The PDK used here is IHP SG13G2 with a modified .lib file: the timing, capacitance and power values were changed, while the .lef, .gds and wire RC files are unchanged. All results below are for the modified .lib, and differ from what the original PDK gives.

### src/rtl/cas_accumulator.sv
// Carry-save accumulator: one addend per cycle into sum/carry registers, single carry-propagate add per group.
// Optional macro CAS_ACC_SPLIT_CPA_EN splits the final add into low/high halves over two cycles.
module cas_accumulator #(
    parameter int unsigned DataWidth = 128,
    parameter int unsigned MaxCount  = 16
) (
    input  logic                          Clk,
    input  logic                          Rst,
    input  logic                          InValid,
    output logic                          InReady,
    input  logic [DataWidth-1:0]          Addend,
    input  logic                          InLast,
    output logic                          OutValid,
    input  logic                          OutReady,
    output logic [DataWidth-1:0]          Result,
    output logic [$clog2(MaxCount+1)-1:0] OutCount
);

    localparam int unsigned cnt_width = $clog2(MaxCount + 1);

`ifdef CAS_ACC_SPLIT_CPA_EN
    localparam int unsigned lo_width = DataWidth / 2;
    localparam int unsigned hi_width = DataWidth - lo_width;

    typedef enum logic [1:0] {ACC, RES_LO, RES_HI, OUT} state_t;

    logic [lo_width-1:0] lo_sum;
    logic                lo_carry;
    logic [hi_width-1:0] hi_sum;
`else
    typedef enum logic [1:0] {ACC, RESOLVE, OUT} state_t;
`endif

    state_t               state;
    state_t               next_state;
    logic [DataWidth-1:0] sum_reg;
    logic [DataWidth-1:0] carry_reg;
    logic [DataWidth-1:0] maj;
    logic [cnt_width-1:0] cnt;
    logic                 accept;
    logic                 group_done;

    assign maj = (sum_reg & carry_reg) | (sum_reg & Addend) | (carry_reg & Addend);

`ifdef CAS_ACC_SPLIT_CPA_EN
    assign hi_sum = hi_width'(sum_reg[DataWidth-1:lo_width] + carry_reg[DataWidth-1:lo_width]
                              + hi_width'(lo_carry));
`endif

    // State register
    always_ff @(posedge Clk) begin
        if (!Rst) begin
            state <= ACC;
        end else begin
            state <= next_state;
        end
    end

    // Next-state and handshake decode
    always_comb begin
        next_state = state;
        accept     = 1'b0;
        group_done = 1'b0;
        InReady    = 1'b0;
        OutValid   = 1'b0;
        case (state)
            ACC: begin
                InReady    = Rst;
                accept     = InValid && Rst;
                group_done = accept && (InLast || (cnt == cnt_width'(MaxCount - 1)));
                if (group_done) begin
`ifdef CAS_ACC_SPLIT_CPA_EN
                    next_state = RES_LO;
`else
                    next_state = RESOLVE;
`endif
                end
            end
`ifdef CAS_ACC_SPLIT_CPA_EN
            RES_LO: next_state = RES_HI;
            RES_HI: next_state = OUT;
`else
            RESOLVE: next_state = OUT;
`endif
            OUT: begin
                OutValid = 1'b1;
                if (OutReady) begin
                    next_state = ACC;
                end
            end
            default: next_state = ACC;
        endcase
    end

    // Carry-save datapath and result resolution
    always_ff @(posedge Clk) begin
        if (!Rst) begin
            sum_reg   <= '0;
            carry_reg <= '0;
            cnt       <= '0;
            Result    <= '0;
            OutCount  <= '0;
`ifdef CAS_ACC_SPLIT_CPA_EN
            lo_sum    <= '0;
            lo_carry  <= 1'b0;
`endif
        end else begin
            case (state)
                ACC: begin
                    if (accept) begin
                        sum_reg   <= sum_reg ^ carry_reg ^ Addend;
                        carry_reg <= maj << 1;
                        cnt       <= cnt + cnt_width'(1);
                    end
                end
`ifdef CAS_ACC_SPLIT_CPA_EN
                RES_LO: begin
                    {lo_carry, lo_sum} <= (lo_width + 1)'(sum_reg[lo_width-1:0])
                                        + (lo_width + 1)'(carry_reg[lo_width-1:0]);
                end
                RES_HI: begin
                    Result    <= {hi_sum, lo_sum};
                    OutCount  <= cnt;
                    sum_reg   <= '0;
                    carry_reg <= '0;
                    cnt       <= '0;
                end
`else
                RESOLVE: begin
                    Result    <= sum_reg + carry_reg;
                    OutCount  <= cnt;
                    sum_reg   <= '0;
                    carry_reg <= '0;
                    cnt       <= '0;
                end
`endif
                default: ;
            endcase
        end
    end

endmodule
### config.mk
export PLATFORM = ihp-sg13g2
export DESIGN_NAME = cas_accumulator
export DESIGN_NICKNAME = d
export VERILOG_FILES = /design/src/rtl/cas_accumulator.sv
export SDC_FILE = /design/constraint.sdc
export NUM_CORES = 1
export LEC_CHECK = 0
export CAP_MARGIN = 20
export CORE_ASPECT_RATIO = 1.5
export CORE_MARGIN = 22
export CORE_UTILIZATION = 66
export CTS_BUF_LIST = sg13g2_buf_8
export CTS_CLUSTER_DIAMETER = 40
export DETAILED_ROUTE_END_ITERATION = 7
export DONT_BUFFER_PORTS = 1
export GPL_ROUTABILITY_DRIVEN = 0
export HOLD_SLACK_MARGIN = 0.02
export LIB_FILES = /design/modified/sg13g2_stdcell_typ_1p20V_25C.lib
export PLACE_DENSITY = 0.92
export SYNTH_ARGS = -nofsm -noshare
export SYNTH_HDL_FRONTEND = slang
export SYNTH_SLANG_ARGS = --single-unit
### constraint.sdc
create_clock -name Clk -period 2.6 [get_ports Clk]
set_input_delay 0.39 -clock Clk [delete_from_list [all_inputs] [get_ports Clk]]
set_output_delay 0.39 -clock Clk [all_outputs]
set_load 0.01 [all_outputs]
### ihp-sg13g2_excerpts/config.mk
# Some lines of ihp-sg13g2/config.mk
# The design's config.mk overrides what is set with ?=.
export DONT_USE_CELLS += \
sg13g2_lgcp_1 \
sg13g2_sighold \
sg13g2_slgcp_1 \
sg13g2_dfrbp_2
export IO_PLACER_V ?= Metal2
export IO_PLACER_H ?= Metal3
export CORE_MARGIN ?= 17.5
export PLACE_DENSITY ?= 0.65
export MIN_ROUTING_LAYER    ?= Metal2
export MAX_ROUTING_LAYER    ?= Metal5
### ihp-sg13g2_excerpts/tech.lef
# Some lines of ihp-sg13g2/lef/sg13g2_tech.lef
LAYER Metal2
  TYPE ROUTING ;
  DIRECTION VERTICAL ;
  PITCH 0.48 ;
  WIDTH 0.20 ;
END Metal2
LAYER Metal3
  TYPE ROUTING ;
  DIRECTION HORIZONTAL ;
  PITCH 0.42 ;
  WIDTH 0.20 ;
END Metal3
LAYER Metal4
  TYPE ROUTING ;
  DIRECTION VERTICAL ;
  PITCH 0.48 ;
  WIDTH 0.20 ;
END Metal4
LAYER Metal5
  TYPE ROUTING ;
  DIRECTION HORIZONTAL ;
  PITCH 0.42 ;
  WIDTH 0.20 ;
END Metal5
# Some lines of ihp-sg13g2/lef/sg13g2_stdcell.lef
SITE CoreSite
  CLASS CORE ;
  SIZE 0.48 BY 3.78 ;
END CoreSite
### ihp-sg13g2_excerpts/setRC.tcl
# Some lines of ihp-sg13g2/setRC.tcl
# kohm/um and pF/um, for estimates until the routed wires are extracted.
set_layer_rc -layer Metal2 -resistance 2.53519E-03 -capacitance 1.69121E-04
set_layer_rc -layer Metal3 -resistance 1.54329E-03 -capacitance 1.82832E-04
set_layer_rc -layer Metal4 -resistance 6.31424E-04 -capacitance 1.66454E-04
set_layer_rc -layer Metal5 -resistance 6.84051E-04 -capacitance 8.57431E-05
set_wire_rc -signal -resistance 2.07259E-03 -capacitance 1.73072E-04
set_wire_rc -clock -resistance 2.48603E-03 -capacitance 1.44812E-04
### ihp-sg13g2_excerpts/modified/cells.lib
/* Modified .lib (not the original IHP SG13G2 values) */
/* An excerpt, not the whole library; the values are the modified ones that the flow read. It holds,
   for a selection of cell families, the type with the most instances after synthesis (run 1). Some
   cells of the worst setup path after layout (run 1) are included. Delay tables are given for some
   arcs of that path, cut to the rows and columns near its slews and loads. Where several tables fit
   an arc's edges, the slowest sets its delay; tables that set no delay on this path are left out.
   The other tables are samples, cut to their first index points. Other cells, attributes and tables
   are omitted. */
/* /design/modified/sg13g2_stdcell_typ_1p20V_25C.lib (modified) */
library (sg13g2_stdcell_typ_1p20V_25C) {
  delay_model : table_lookup;
  capacitive_load_unit (1,pf);
  leakage_power_unit : "1pW";
  time_unit : "1ns";
  voltage_unit : "1V";
  nom_voltage : 1.2;
  power_lut_template (POWER_7x7ds1) {
    variable_1 : input_transition_time;
    variable_2 : total_output_net_capacitance;
  }
  lu_table_template (TIMING_DELAY_7x7ds1) {
    variable_1 : input_net_transition;
    variable_2 : total_output_net_capacitance;
  }
  power_lut_template (passive_POWER_7x1ds1) {
    variable_1 : input_transition_time;
  }
  cell (sg13g2_a21oi_1) {
    area : 9.072;
    cell_leakage_power : 104.174;
    pin (Y) {
      direction : "output";
      function : "!((A1*A2)+B1)";
      internal_power () {
        related_pin : "B1";
        rise_power (POWER_7x7ds1) {
          index_1 ("0.0186, 0.0966, 0.174");
          index_2 ("0.001, 0.0234, 0.039");
          values ( \
            "0.00363789, 0.00436372, 0.00429676", \
            "0.00354146, 0.00396002, 0.00403793", \
            "0.00379127, 0.00383584, 0.00393236" \
          );
        }
      }
    }
    pin (A1) {
      direction : "input";
      capacitance : 0.00304406;
    }
    pin (A2) {
      direction : "input";
      capacitance : 0.00307998;
    }
    pin (B1) {
      direction : "input";
      capacitance : 0.00290707;
    }
  }
  cell (sg13g2_a221oi_1) {
    area : 14.5152;
    pin (Y) {
      direction : "output";
      function : "!((A1*A2)+(B1*B2)+C1)";
      timing () {
        related_pin : "B1";
        timing_sense : negative_unate;
        timing_type : combinational;
        when : "(A1 * !A2 * B2 * !C1)";
        cell_rise (TIMING_DELAY_7x7ds1) {
          index_1 ("0.0966, 0.174");
          index_2 ("0.001, 0.0234");
          values ( \
            "0.0915788, 0.244463", \
            "0.106189, 0.263938" \
          );
        }
      }
    }
    pin (A1) {
      direction : "input";
      capacitance : 0.00299622;
    }
    pin (A2) {
      direction : "input";
      capacitance : 0.00303249;
    }
    pin (B1) {
      direction : "input";
      capacitance : 0.00295378;
    }
    pin (B2) {
      direction : "input";
      capacitance : 0.0030508;
    }
    pin (C1) {
      direction : "input";
      capacitance : 0.00288446;
    }
  }
  cell (sg13g2_and2_1) {
    area : 9.072;
    cell_leakage_power : 154.123;
    pin (X) {
      direction : "output";
      function : "(A*B)";
      timing () {
        related_pin : "A";
        timing_sense : positive_unate;
        timing_type : combinational;
        cell_rise (TIMING_DELAY_7x7ds1) {
          index_1 ("0.0186, 0.0966, 0.174");
          index_2 ("0.001, 0.0234, 0.039");
          values ( \
            "0.0430934, 0.0878033, 0.11621", \
            "0.0640167, 0.109359, 0.137717", \
            "0.0777472, 0.123627, 0.152131" \
          );
        }
      }
    }
    pin (A) {
      direction : "input";
      capacitance : 0.00185607;
    }
    pin (B) {
      direction : "input";
      capacitance : 0.00185137;
    }
  }
  cell (sg13g2_buf_1) {
    area : 7.2576;
    cell_leakage_power : 89.3568;
    pin (X) {
      direction : "output";
      function : "A";
    }
    pin (A) {
      direction : "input";
      capacitance : 0.00199178;
    }
  }
  cell (sg13g2_buf_2) {
    area : 9.072;
    pin (X) {
      direction : "output";
      function : "A";
      timing () {
        related_pin : "A";
        timing_sense : positive_unate;
        timing_type : combinational;
        cell_rise (TIMING_DELAY_7x7ds1) {
          index_1 ("0.0186, 0.0966");
          index_2 ("0.001, 0.0468");
          values ( \
            "0.0364444, 0.0820313", \
            "0.0607805, 0.10707" \
          );
        }
      }
    }
    pin (A) {
      direction : "input";
      capacitance : 0.00230495;
    }
  }
  cell (sg13g2_dfrbpq_1) {
    area : 48.9888;
    cell_leakage_power : 658.566;
    pin (Q) {
      direction : "output";
      function : "IQ";
      timing () {
        related_pin : "CLK";
        timing_sense : non_unate;
        timing_type : rising_edge;
        cell_rise (TIMING_DELAY_7x7ds1) {
          index_1 ("0.0186, 0.0966");
          index_2 ("0.0234, 0.039, 0.0648, 0.108");
          values ( \
            "0.221556, 0.264872, 0.336742, 0.456284", \
            "0.259702, 0.303134, 0.374646, 0.494267" \
          );
        }
      }
    }
    pin (CLK) {
      direction : "input";
      capacitance : 0.00299125;
      internal_power () {
        rise_power (passive_POWER_7x1ds1) {
          index_1 ("0.0186, 0.0966");
          values ( \
            "0.0125934, 0.012153" \
          );
        }
      }
    }
    pin (D) {
      direction : "input";
      capacitance : 0.00153319;
    }
    pin (RESET_B) {
      direction : "input";
      capacitance : 0.00549359;
    }
    ff (IQ,IQN) {
      clear : "RESET_B'";
      clocked_on : "CLK";
      next_state : "D";
    }
  }
  cell (sg13g2_inv_1) {
    area : 5.4432;
    cell_leakage_power : 90.0946;
    pin (Y) {
      direction : "output";
      function : "!(A)";
      timing () {
        related_pin : "A";
        timing_sense : negative_unate;
        timing_type : combinational;
        cell_rise (TIMING_DELAY_7x7ds1) {
          index_1 ("0.0186, 0.0966, 0.174");
          index_2 ("0.001, 0.0234, 0.039");
          values ( \
            "0.0180969, 0.0747093, 0.112761", \
            "0.0350534, 0.112094, 0.151661", \
            "0.0435242, 0.141706, 0.185889" \
          );
        }
      }
    }
    pin (A) {
      direction : "input";
      capacitance : 0.0026954;
    }
  }
  cell (sg13g2_nand2_1) {
    area : 7.2576;
    cell_leakage_power : 67.4338;
    pin (Y) {
      direction : "output";
      function : "!(A*B)";
    }
    pin (A) {
      direction : "input";
      capacitance : 0.00222217;
    }
    pin (B) {
      direction : "input";
      capacitance : 0.00229315;
    }
  }
  cell (sg13g2_nand4_1) {
    area : 10.8864;
    pin (Y) {
      direction : "output";
      function : "!(A*B*C*D)";
      timing () {
        related_pin : "D";
        timing_sense : negative_unate;
        timing_type : combinational;
        cell_rise (TIMING_DELAY_7x7ds1) {
          index_1 ("0.0186, 0.0966");
          index_2 ("0.001, 0.0234");
          values ( \
            "0.0215314, 0.0630731", \
            "0.0425745, 0.0906929" \
          );
        }
      }
    }
    pin (A) {
      direction : "input";
      capacitance : 0.00221069;
    }
    pin (B) {
      direction : "input";
      capacitance : 0.00231796;
    }
    pin (C) {
      direction : "input";
      capacitance : 0.00233238;
    }
    pin (D) {
      direction : "input";
      capacitance : 0.00230949;
    }
  }
  cell (sg13g2_nor2_1) {
    area : 7.2576;
    cell_leakage_power : 77.9481;
    pin (Y) {
      direction : "output";
      function : "!(A+B)";
      internal_power () {
        related_pin : "B";
        rise_power (POWER_7x7ds1) {
          index_1 ("0.0186, 0.0966, 0.174");
          index_2 ("0.001, 0.0234, 0.039");
          values ( \
            "0.00268379, 0.00318576, 0.00318878", \
            "0.00258356, 0.00288144, 0.00292411", \
            "0.0027687, 0.00285486, 0.00287774" \
          );
        }
      }
    }
    pin (A) {
      direction : "input";
      capacitance : 0.00234132;
    }
    pin (B) {
      direction : "input";
      capacitance : 0.00224768;
    }
  }
  cell (sg13g2_nor3_1) {
    area : 9.072;
    pin (Y) {
      direction : "output";
      function : "!(A+B+C)";
      timing () {
        related_pin : "B";
        timing_sense : negative_unate;
        timing_type : combinational;
        cell_fall (TIMING_DELAY_7x7ds1) {
          index_1 ("0.0186, 0.0966, 0.174");
          index_2 ("0.001, 0.0234, 0.039");
          values ( \
            "0.0207938, 0.0583761, 0.0837193", \
            "0.042203, 0.0937954, 0.121009", \
            "0.0542534, 0.120616, 0.152489" \
          );
        }
      }
    }
    pin (A) {
      direction : "input";
      capacitance : 0.00231845;
    }
    pin (B) {
      direction : "input";
      capacitance : 0.00232714;
    }
    pin (C) {
      direction : "input";
      capacitance : 0.00223205;
    }
  }
  cell (sg13g2_o21ai_1) {
    area : 9.072;
    cell_leakage_power : 115.242;
    pin (Y) {
      direction : "output";
      function : "!((A1+A2)*B1)";
      timing () {
        related_pin : "A1";
        timing_sense : negative_unate;
        timing_type : combinational;
        cell_fall (TIMING_DELAY_7x7ds1) {
          index_1 ("0.0186, 0.0966, 0.174, 0.3294");
          index_2 ("0.0234, 0.039");
          values ( \
            "0.0989688, 0.144267", \
            "0.123588, 0.169214", \
            "0.144409, 0.191837", \
            "0.178184, 0.230966" \
          );
        }
      }
    }
    pin (A1) {
      direction : "input";
      capacitance : 0.00300068;
    }
    pin (A2) {
      direction : "input";
      capacitance : 0.00297313;
    }
    pin (B1) {
      direction : "input";
      capacitance : 0.00285657;
    }
  }
  cell (sg13g2_or2_1) {
    area : 9.072;
    cell_leakage_power : 102.257;
    pin (X) {
      direction : "output";
      function : "(A+B)";
      timing () {
        related_pin : "A";
        timing_sense : positive_unate;
        timing_type : combinational;
        cell_rise (TIMING_DELAY_7x7ds1) {
          index_1 ("0.0186, 0.0966");
          index_2 ("0.001, 0.0234, 0.039");
          values ( \
            "0.0366384, 0.0795216, 0.107753", \
            "0.0607948, 0.104018, 0.132284" \
          );
        }
      }
    }
    pin (A) {
      direction : "input";
      capacitance : 0.00219719;
    }
    pin (B) {
      direction : "input";
      capacitance : 0.00204444;
    }
  }
  cell (sg13g2_tiehi) {
    area : 7.2576;
    cell_leakage_power : 91.1638;
    pin (L_HI) {
      direction : "output";
      function : "1";
    }
  }
  cell (sg13g2_xnor2_1) {
    area : 14.5152;
    cell_leakage_power : 331.104;
    pin (Y) {
      direction : "output";
      function : "!(A^B)";
    }
    pin (A) {
      direction : "input";
      capacitance : 0.00590288;
    }
    pin (B) {
      direction : "input";
      capacitance : 0.00534273;
    }
  }
  cell (sg13g2_xor2_1) {
    area : 14.5152;
    pin (X) {
      direction : "output";
      function : "(A^B)";
      timing () {
        related_pin : "B";
        timing_sense : positive_unate;
        timing_type : combinational;
        when : "!A";
        cell_rise (TIMING_DELAY_7x7ds1) {
          index_1 ("0.174, 0.3294");
          index_2 ("0.001, 0.0234, 0.039");
          values ( \
            "0.127468, 0.258204, 0.347816", \
            "0.158904, 0.289961, 0.379787" \
          );
        }
      }
    }
    pin (A) {
      direction : "input";
      capacitance : 0.00603253;
    }
    pin (B) {
      direction : "input";
      capacitance : 0.00539239;
    }
  }
}
# results with the modified .lib
; ---- Cells and area after synthesis (run 1), for the excerpt's cell types
[synth_cell_usage]
columns = cell, n, total_area_um2
row1 = nor2_1, 828, 6009.3
row2 = a21oi_1, 572, 5189.2
row3 = buf_1, 416, 3019.2
row4 = dfrbpq_1, 395, 19350.6
row5 = o21ai_1, 356, 3229.6
row6 = nand2_1, 273, 1981.3
row7 = xnor2_1, 255, 3701.4
row8 = xor2_1, 133, 1930.5
row9 = nor3_1, 101, 916.3
row10 = inv_1, 82, 446.3
row11 = buf_2, 63, 571.5
row12 = and2_1, 56, 508.0
row13 = or2_1, 50, 453.6
row14 = a221oi_1, 42, 609.6
row15 = nand4_1, 20, 217.7
row16 = tiehi, 1, 7.3
row17 = other types (20), 433, 4921.6
row18 = total, 4076, 53063.1

; ---- Cell delays on the worst setup path of the routed design (run 1)
; Loads are pin plus wire capacitance. Wire resistance can move a delay away from a plain table lookup.
[layout_path_start]
path_type = register to register
launch_clock_arrival_ns = 0.2057
[layout_path_arcs]
columns = cell, arc, edges, wire_delay_in_ns, input_slew_ns, load_cap_pF, cell_delay_ns, t_out_ns
row1 = dfrbpq_1, CLK->Q, rise->rise, 0.0000, 0.0218, 0.0396, 0.2678, 0.4735
row2 = xnor2_1, B->Y, rise->rise, 0.0006, 0.1655, 0.0129, 0.1735, 0.6476
row3 = nor3_1, B->Y, rise->fall, 0.0002, 0.1482, 0.0043, 0.0592, 0.7070
row4 = a221oi_1, B2->Y, fall->rise, 0.0000, 0.0374, 0.0105, 0.1490, 0.8560
row5 = a221oi_1, A1->Y, rise->fall, 0.0002, 0.1450, 0.0176, 0.1408, 0.9970
row6 = nor3_1, B->Y, fall->rise, 0.0006, 0.1167, 0.0258, 0.2479, 1.2455
row7 = o21ai_1, A2->Y, rise->fall, 0.0008, 0.2636, 0.0125, 0.1094, 1.3557
row8 = nand4_1, D->Y, fall->rise, 0.0001, 0.0776, 0.0057, 0.0472, 1.4029
row9 = nand2_1, B->Y, rise->fall, 0.0001, 0.0358, 0.0214, 0.0803, 1.4833
row10 = a221oi_1, A2->Y, fall->rise, 0.0003, 0.0874, 0.0030, 0.1226, 1.6062
row11 = buf_2, A->X, rise->rise, 0.0000, 0.0809, 0.0267, 0.0814, 1.6876
row12 = a21o_1, A2->X, rise->rise, 0.0008, 0.0424, 0.0310, 0.1397, 1.8281
row13 = o21ai_1, A1->Y, rise->fall, 0.0011, 0.1007, 0.0347, 0.1571, 1.9864
row14 = a221oi_1, B1->Y, fall->rise, 0.0012, 0.1502, 0.0160, 0.2064, 2.1940
row15 = xor2_1, B->X, rise->rise, 0.0001, 0.1932, 0.0065, 0.1634, 2.3575
row16 = nor2_1, B->Y, rise->fall, 0.0001, 0.0915, 0.0053, 0.0427, 2.4003
row17 = nor3_1, C->Y, fall->rise, 0.0001, 0.0305, 0.0028, 0.0570, 2.4574
[layout_path_end]
t_arrival_ns = 2.4574
required_time_ns = 2.6753
path_slack_ns = 0.2179

# results with the modified .lib
==> impl_metrics.json, run 1 <==
{
  "crit_type": "flop to flop",
  "hold_buffers": 0,
  "die_h_um": 391,
  "powerDensity_nw_per_um2": 299,
  "io_buffers": 0,
  "vias": 28800,
  "ys_types": 36,
  "cts_root_buffer": "buf_8",
  "maxSlewHeadroom": 0.859,
  "cts_setup_buffers": 0,
  "clk_latency_ns": 0.21,
  "finalSetupViolCount": 0,
  "antenna_cells": 0,
  "fanout_violations": 1,
  "synth_top_area_frac": 0.365,
  "coreArea_um2": 79600,
  "synthCells": 4076,
  "final_cell_mix": "nor2_1 (828), a21oi_1 (572), dfrbpq_1 (395), tiehi (395), o21ai_1 (356)",
  "dpl_cell_area_um2": 54100,
  "taps": 0,
  "clk_pin_slew_ns": 0.02,
  "synth_top_cell_by_area": "dfrbpq_1",
  "syn-cell-area_um2": 53100,
  "violations": "fanout limit",
  "max_freq_mhz": 420,
  "ys_seq_area_frac": 0.365,
  "drt-total-wl_um": 119000,
  "grt_pass1_vias": 25800,
  "leakagePower_uw": 2.36,
  "ios": 268,
  "status": "finished with violations",
  "synth_seq_cells": 395,
  "maxCapViolCount": 0,
  "worstPathCellList": "xnor2_1, nor3_1, a221oi_1, a221oi_1, nor3_1, o21ai_1, nand4_1, nand2_1, a221oi_1, buf_2, a21o_1, o21ai_1, a221oi_1, xor2_1, nor2_1, nor3_1",
  "hp-class": "primary input to flop",
  "area_delta_synth_final_pct": 7.05,
  "final_common_cell": "nor2_1",
  "start_util": 0.667,
  "rsz0062_at_grt": "false",
  "crit_path_max_incr_delay_ns": 0.27,
  "vias_per_cell": 6.54,
  "arrival_ns": 2.46,
  "setup_tns_ns": 0,
  "cts_buffers": 87,
  "drt.antenna.violating_nets": 0,
  "fin_util": 0.714,
  "finalCritPeriodShare": 0.916,
  "grt_use_total": 0.141,
  "grt_max_degree": 147,
  "finalInstanceArea_um2": 56800,
  "drv_slew": 0,
  "cts.path.max_buffers": 3,
  "die_w_um": 276,
  "crit_top_cell": "a221oi_1",
  "die-area_um2": 108000,
  "ys_warn_count": 1,
  "cp_slowest_cell": "dfrbpq_1",
  "cts_sinks": 395,
  "drc": 0,
  "layout-drive-gt1-share": 0.0347,
  "hold_viol": 0,
  "final_nets": 4480,
  "critPathMaxFanout": 8,
  "htree_levels": 4,
  "first_pass_iters": 5,
  "antenna_found_initial": 0,
  "syn-mean-instance-area_um2": 13.0,
  "cp-start-kind": "flop",
  "min_period_ns": 2.38,
  "grt_pass1_wl_um": 181000,
  "wl_per_cell_um": 27.1,
  "rows": 91,
  "cts.repair.resized": 0,
  "critPathCaptureType": "flop",
  "synthTopCellsByArea": "dfrbpq_1 (36%), nor2_1 (11%), a21oi_1 (9.8%)",
  "cts_tree": "built",
  "drt_iter0_markers": 2172,
  "grt-ovfl-total": 0,
  "skew_ns": 0.0106,
  "place_hpwl_um": 94200,
  "cp_data_required_time_ns": 2.68,
  "peakVddDrop_mv": 5.89,
  "worst_pin_slew_ns": 0.353
}
## worst max-delay path, delay by kind of cell, from the launching register on
kind | cells | cell delay [ns]
compound gates | 7 | 1.03
simple gates | 6 | 0.54
xor+xnor | 2 | 0.33
flops | 1 | 0.27
buf+inv | 1 | 0.08
## final cells by class
class	instances	area, um^2
tie cells	395	2870
inverters	82	446
clock inverters	48	428
repair buffers	282	2050
clock buffers	97	2290
flip-flops and latches	395	19400
multi-input cells	3104	29400
fillers	3798	22800
## cells in the mapped netlist
library cell  number
or3_1              3
xor2_1           133
nor4_1            16
and3_1            15
a21o_2             1
buf_8              2
nor2b_1           40
buf_2             63
o21ai_1          356
and2_1            56
or2_1             50
and3_2             1
and4_1             8
nor4_2             6
inv_1             82
a21o_1            60
tiehi              1
a21oi_2            4
buf_1            416
nor2_2             1
a21oi_1          572
buf_16             2
nor3_1           101
xnor2_1          255
a22oi_1          167
or4_1              5
a221oi_1          42
nor2_1           828
nand2_1          273
nand2b_1          39
nand3_1           41
nand4_1           20
nor3_2             1
buf_4             11
nand3b_1          10
dfrbpq_1         395
## report_power, final
part	switching (uW)	internal, uW
Sequential	217	9720
Combinational	717	489
Clock	1970	3870
Total	2910	14100
## layer usage
metal	vias to the layer above	GRT usage	wire (um)
Metal1	14100	-	-
Metal2	13100	0.372	59600
Metal3	1558	0.202	49200
Metal4	14	0.00843	10500
Metal5	-	0	108
## through the flow
step	std cells	total power [uW]	hold slack (ns)	setup WS (ns)
4_1_cts	4400	16900	0.253	0.154
3_5_place_dp	4255	11200	0.265	0.179
5_1_grt	4403	17400	0.250	0.0541
6_report	4403	17000	0.260	0.218
2_1_floorplan	4470	10900	0.251	0.791
3_3_place_gp	4255	11100	0.260	0.321
## final timing paths
check        slack [ns]    startpoint  cells after the start          end
max reg2reg        0.22  carry_reg[5]                     16   Result[96]
min reg2reg        0.28        cnt[4]                      2  OutCount[4]
max                0.22  carry_reg[5]                     16   Result[96]
min                0.26           Rst                      1   Result[81]
## logic make-up after synthesis
| logic type | after synthesis | synth area share |
|---|---|---|
| and+or+nand+nor | 1514 | 0.227 |
| other | 1 | 0.000137 |
| AOI/OAI and AO/OA | 1202 | 0.220 |
| DFF | 395 | 0.365 |
| xor gates and xnor gates | 388 | 0.106 |
| buffers and inverters | 576 | 0.0817 |
(Power assumes the default switching activity.)
==> run 2: changes to the inputs <==
--- a/config.mk
+++ b/config.mk
@@ -6,8 +6,8 @@
 export NUM_CORES = 1
 export LEC_CHECK = 0
 export CAP_MARGIN = 20
-export CORE_ASPECT_RATIO = 1.5
-export CORE_MARGIN = 22
+export CORE_ASPECT_RATIO = 1.4
+export CORE_MARGIN = 25
 export CORE_UTILIZATION = 66
 export CTS_BUF_LIST = sg13g2_buf_8
 export CTS_CLUSTER_DIAMETER = 40
# results with the modified .lib
==> impl_metrics.json, run 2 (synthesis results as in run 1) <==
{
  "wirelength_metal2_um": 59300,
  "reg2reg_from": "carry_reg[14]",
  "finalCritPeriodShare": 0.908,
  "min_to": "Result[73]",
  "drt.antenna.violating_nets": 0,
  "cts_tree": "built",
  "die_h_um": 386,
  "die_w_um": 290,
  "cts_setup_buffers": 0,
  "grt_max_degree": 147,
  "hold_buffers": 0,
  "hold_depth": 2,
  "wl_metal3_um": 51400,
  "rows": 88,
  "powerDensity_nw_per_um2": 300,
  "multi_input_area_um2": 29400,
  "dpl_cell_area_um2": 54100,
  "htree_levels": 4,
  "vias_per_cell": 6.50,
  "rsz0062_at_grt": "false",
  "place_hpwl_um": 94500,
  "max_freq_mhz": 424,
  "cts_root_buffer": "buf_8",
  "vias": 28600,
  "start_util": 0.667,
  "holdCritStartpoint": "Rst",
  "fin_util": 0.715,
  "critPathMaxFanout": 6,
  "final_cell_mix": "nor2_1 (828), a21oi_1 (572), dfrbpq_1 (395), tiehi (395), o21ai_1 (356)",
  "finalInstanceArea_um2": 56800,
  "worst_pin_slew_ns": 0.322,
  "crit_start": "carry_reg[14]",
  "maxCapViolCount": 0,
  "antenna_cells": 0,
  "regArea_um2": 19400,
  "drt_iter0_markers": 2092,
  "finalSetupViolCount": 0,
  "drc": 0,
  "grt_pass1_vias": 26200,
  "peakVddDrop_mv": 11.4,
  "cts_buffers": 90,
  "grt_pass1_wl_um": 184000,
  "layout-drive-gt1-share": 0.0354,
  "cts_sinks": 395,
  "antenna_found_initial": 0,
  "clk_pin_slew_ns": 0.02,
  "setup_tns_ns": 0,
  "cp-start-kind": "flop",
  "critPathCaptureType": "flop",
  "coreArea_um2": 79500,
  "ios": 268,
  "area_delta_synth_final_pct": 7.11,
  "fanout_violations": 1,
  "maxSlewHeadroom": 0.871,
  "r2r_cells": 17,
  "leakagePower_uw": 2.34,
  "hp-class": "primary input to flop",
  "cp_data_required_time_ns": 2.70,
  "clk_latency_ns": 0.21,
  "first_pass_iters": 5,
  "crit_type": "flop to flop",
  "min_period_ns": 2.36,
  "io_buffers": 0,
  "taps": 0,
  "final_nets": 4484,
  "r2r_setup_slack_ns": 0.24,
  "hold_viol": 0,
  "die-area_um2": 112000,
  "drv_slew": 0,
  "cts.repair.resized": 0,
  "arrival_ns": 2.46,
  "fill_cells": 3836,
  "cts.path.max_buffers": 3,
  "violations": "fanout limit",
  "r2r-end": "Result[90]",
  "skew_ns": 0.00878,
  "final_common_cell": "nor2_1",
  "grt_use_total": 0.137,
  "drt-total-wl_um": 120000,
  "wl_metal4_um": 9230,
  "wl_per_cell_um": 27.3,
  "status": "finished with violations",
  "grt-ovfl-total": 0
}
-- run 2: cell types whose count changed in the layout (fill, tap and decap cells not counted) --
cell,delta
inv_1,-6
buf_1,+2
inv_2,+1
inv_8,+3
buf_2,-1
-- run 2: power breakdown --
part / switching, uW / internal [uW]
clock: 2020 / 3880
combinational: 726 / 489
sequential: 212 / 9720
total: 2960 / 14100
-- run 2: area by class of cell --
cell class	count	share of cell area
tie	395	0.0504
clock buffer	97	0.0402
clock inverter	46	0.00804
sequential	395	0.340
multi-input combinational	3104	0.517
inverter	82	0.00785
timing repair buffer	283	0.0362
-- run 2: worst max-delay path, cell delays in order (launching register included) --
cell and delay [ns]:
dfrbpq_1 0.22, buf_1 0.11, xnor2_1 0.14, nor4_2 0.18
nand3_1 0.10, a221oi_1 0.16, nor3_1 0.12, o21ai_1 0.13
nand4_1 0.09, nand2_1 0.07, a221oi_1 0.12, a21o_1 0.17
o21ai_1 0.22, inv_1 0.06, o21ai_1 0.09, xor2_1 0.17
o21ai_1 0.07, and2_1 0.05
-- run 2: per-stage QoR --
step	worst slack [ns]	hold slack, ns	instances	total power [uW]
after CTS	0.273	0.247	4402	17000
final	0.240	0.265	4402	17100
after floorplan	0.791	0.251	4470	10900
after global routing	0.0550	0.235	4402	17400
after global placement	0.354	0.267	4259	11100
after detailed placement	0.304	0.275	4259	11200
-- run 2: metal layers --
metal | track usage | up-vias | share of wire
Metal5 | 0 | - | 0.0010
Metal4 | 0.00548 | 12 | 0.077
Metal3 | 0.206 | 1429 | 0.43
Metal2 | 0.352 | 13000 | 0.49
Metal1 | - | 14100 | -
-- run 2: worst max path at each step --
stage | slack [ns] | end | cells after the start
floorplan | 0.79 | Result[71] | 19
global placement | 0.35 | Result[90] | 17
detailed placement | 0.30 | Result[100] | 16
CTS | 0.27 | Result[90] | 17
global route | 0.06 | Result[90] | 17
finish | 0.24 | Result[90] | 17
==> run 3: changes to the inputs <==
--- a/config.mk
+++ b/config.mk
@@ -8,15 +8,14 @@
 export CAP_MARGIN = 20
 export CORE_ASPECT_RATIO = 1.4
 export CORE_MARGIN = 25
-export CORE_UTILIZATION = 66
-export CTS_BUF_LIST = sg13g2_buf_8
+export CORE_UTILIZATION = 65
 export CTS_CLUSTER_DIAMETER = 40
 export DETAILED_ROUTE_END_ITERATION = 7
 export DONT_BUFFER_PORTS = 1
 export GPL_ROUTABILITY_DRIVEN = 0
 export HOLD_SLACK_MARGIN = 0.02
 export LIB_FILES = /design/modified/sg13g2_stdcell_typ_1p20V_25C.lib
-export PLACE_DENSITY = 0.92
+export PLACE_DENSITY = 0.91
 export SYNTH_ARGS = -nofsm -noshare
 export SYNTH_HDL_FRONTEND = slang
 export SYNTH_SLANG_ARGS = --single-unit
# results with the modified .lib
==> impl_metrics.json, run 3 (synthesis results as in run 1) <==
{
  "crit_path_max_incr_delay_ns": 0.26,
  "violations": "fanout limit",
  "min_period_ns": 2.37,
  "layout-drive-gt1-share": 0.0368,
  "fin_util": 0.731,
  "wl_per_cell_um": 28.5,
  "drt.antenna.violating_nets": 0,
  "die-area_um2": 113000,
  "netSwitchingFraction": 0.156,
  "ios": 268,
  "critPathCaptureType": "flop",
  "hold_viol": 0,
  "cts_tree": "built",
  "finalSetupViolCount": 0,
  "finalCritPeriodShare": 0.911,
  "rsz0062_at_grt": "false",
  "r2r_setup_slack_ns": 0.23,
  "cts_root_buffer": "buf_16",
  "maxSlewHeadroom": 0.867,
  "final_common_cell": "nor2_1",
  "grt_max_degree": 147,
  "status": "finished with violations",
  "drt_iter0_markers": 2663,
  "fanout_violations": 1,
  "leakagePower_uw": 2.37,
  "die_w_um": 291,
  "io_buffers": 0,
  "rows": 89,
  "grt_pass1_vias": 26500,
  "stdcell_count": 4401,
  "reg2reg_from": "sum_reg[9]",
  "wl_metal4_um": 12000,
  "grt_use_total": 0.142,
  "grt-ovfl-total": 0,
  "htree_levels": 4,
  "first_pass_iters": 7,
  "drt-total-wl_um": 125000,
  "taps": 0,
  "power_frac_seq": 0.458,
  "holdCritStartpoint": "sum_reg[127]",
  "drv_slew": 0,
  "area_delta_synth_final_pct": 11.6,
  "arrival_ns": 2.43,
  "worst_pin_slew_ns": 0.332,
  "dpl_cell_area_um2": 54100,
  "hp-class": "flop to flop",
  "worstPathCellList": "xnor2_1, nor3_1, nand4_1, a21oi_2, nor2_2, o21ai_1, a221oi_1, o21ai_1, a221oi_1, o21ai_1, a21oi_2, nor4_2, a21o_2, a21oi_1, xnor2_1, a21oi_1",
  "die_h_um": 388,
  "crit_type": "flop to flop",
  "cts_buffers": 90,
  "wirelength_metal2_um": 61900,
  "p_int_uw": 18300,
  "netSwitchingPower_uw": 3400,
  "vias_per_cell": 6.66,
  "skew_ns": 0.00795,
  "final_cell_mix": "nor2_1 (828), a21oi_1 (572), dfrbpq_1 (395), tiehi (395), o21ai_1 (356)",
  "antenna_cells": 0,
  "hold_buffers": 0,
  "finalInstanceArea_um2": 59200,
  "setup_tns_ns": 0,
  "place_hpwl_um": 94100,
  "powerDensity_nw_per_um2": 367,
  "power_frac_comb": 0.057,
  "min_to": "sum_reg[127]",
  "cts.path.max_buffers": 3,
  "r2r_cells": 16,
  "clk_pin_slew_ns": 0.02,
  "critPathMaxFanout": 8,
  "drc": 0,
  "vias": 29300,
  "cp_data_required_time_ns": 2.66,
  "hold_depth": 1,
  "cp-start-kind": "flop",
  "cp_slowest_cell": "dfrbpq_1",
  "cts_setup_buffers": 0,
  "crit_start": "sum_reg[9]",
  "r2r-end": "Result[67]",
  "p_clk_frac": 0.486,
  "dp.cells": 4257,
  "maxCapViolCount": 0,
  "peakVddDrop_mv": 29.9,
  "grt_pass1_wl_um": 190000,
  "crit_top_cell": "o21ai_1",
  "antenna_found_initial": 0,
  "cts_sinks": 395,
  "final_nets": 4482,
  "wl_metal3_um": 51300,
  "coreArea_um2": 81100,
  "start_util": 0.655,
  "cts.repair.resized": 0,
  "clk_latency_ns": 0.19,
  "max_freq_mhz": 422
}
[run 3: cell count changes in the layout (fill, tap and decap cells not counted)]
cell	change
buf_1	-3
buf_16	+102
buf_4	+14
buf_8	-97
inv_1	-4
inv_2	-5
inv_4	-10
inv_8	+2
[run 3: final cells by class]
class / count / area (um^2)
Multi-Input combinational cell: 3104 / 29400
Fill cell: 3578 / 21800
Sequential cell: 395 / 19400
Clock buffer: 115 / 4820
Tie cell: 395 / 2870
Timing Repair Buffer: 281 / 2050
Inverter: 82 / 446
Clock inverter: 29 / 327
[run 3: power groups by stage]
stage / clock, uW / combinational (uW) / sequential [uW]
6_report: 10600 / 1230 / 9950
4_1_cts: 10500 / 1190 / 9950
3_3_place_gp: 0 / 1130 / 9980
5_1_grt: 10800 / 1360 / 9970
2_1_floorplan: 0 / 1070 / 9820
3_5_place_dp: 0 / 1160 / 9990
[run 3: metrics by stage]
stage / hold slack, ns / setup WS, ns / power (uW)
after CTS: 0.256 / 0.293 / 21700
after detailed placement: 0.279 / 0.349 / 11100
after floorplan: 0.251 / 0.791 / 10900
after global placement: 0.272 / 0.368 / 11100
after global routing: 0.263 / 0.0781 / 22100
final: 0.280 / 0.231 / 21700
[run 3: per-layer routing]
layer   global-route usage  share of wire
Metal3               0.202           0.41
Metal5            0.000274         0.0017
Metal2               0.375           0.49
Metal4              0.0122          0.095
[run 3: how the worst max path moves through the flow]
| stage | to | slack, ns | cells after the start |
|---|---|---|---|
| floorplan | Result[71] | 0.79 | 19 |
| global placement | Result[90] | 0.37 | 16 |
| detailed placement | Result[71] | 0.35 | 16 |
| CTS | Result[92] | 0.29 | 16 |
| global route | Result[71] | 0.08 | 16 |
| finish | Result[67] | 0.23 | 16 |
[run 3: critical path: cells and delay by family (launching register included)]
kind	cells	cell delay, ns
compound gates	10	1.23
simple gates	4	0.49
flops	1	0.26
xor+xnor	2	0.25
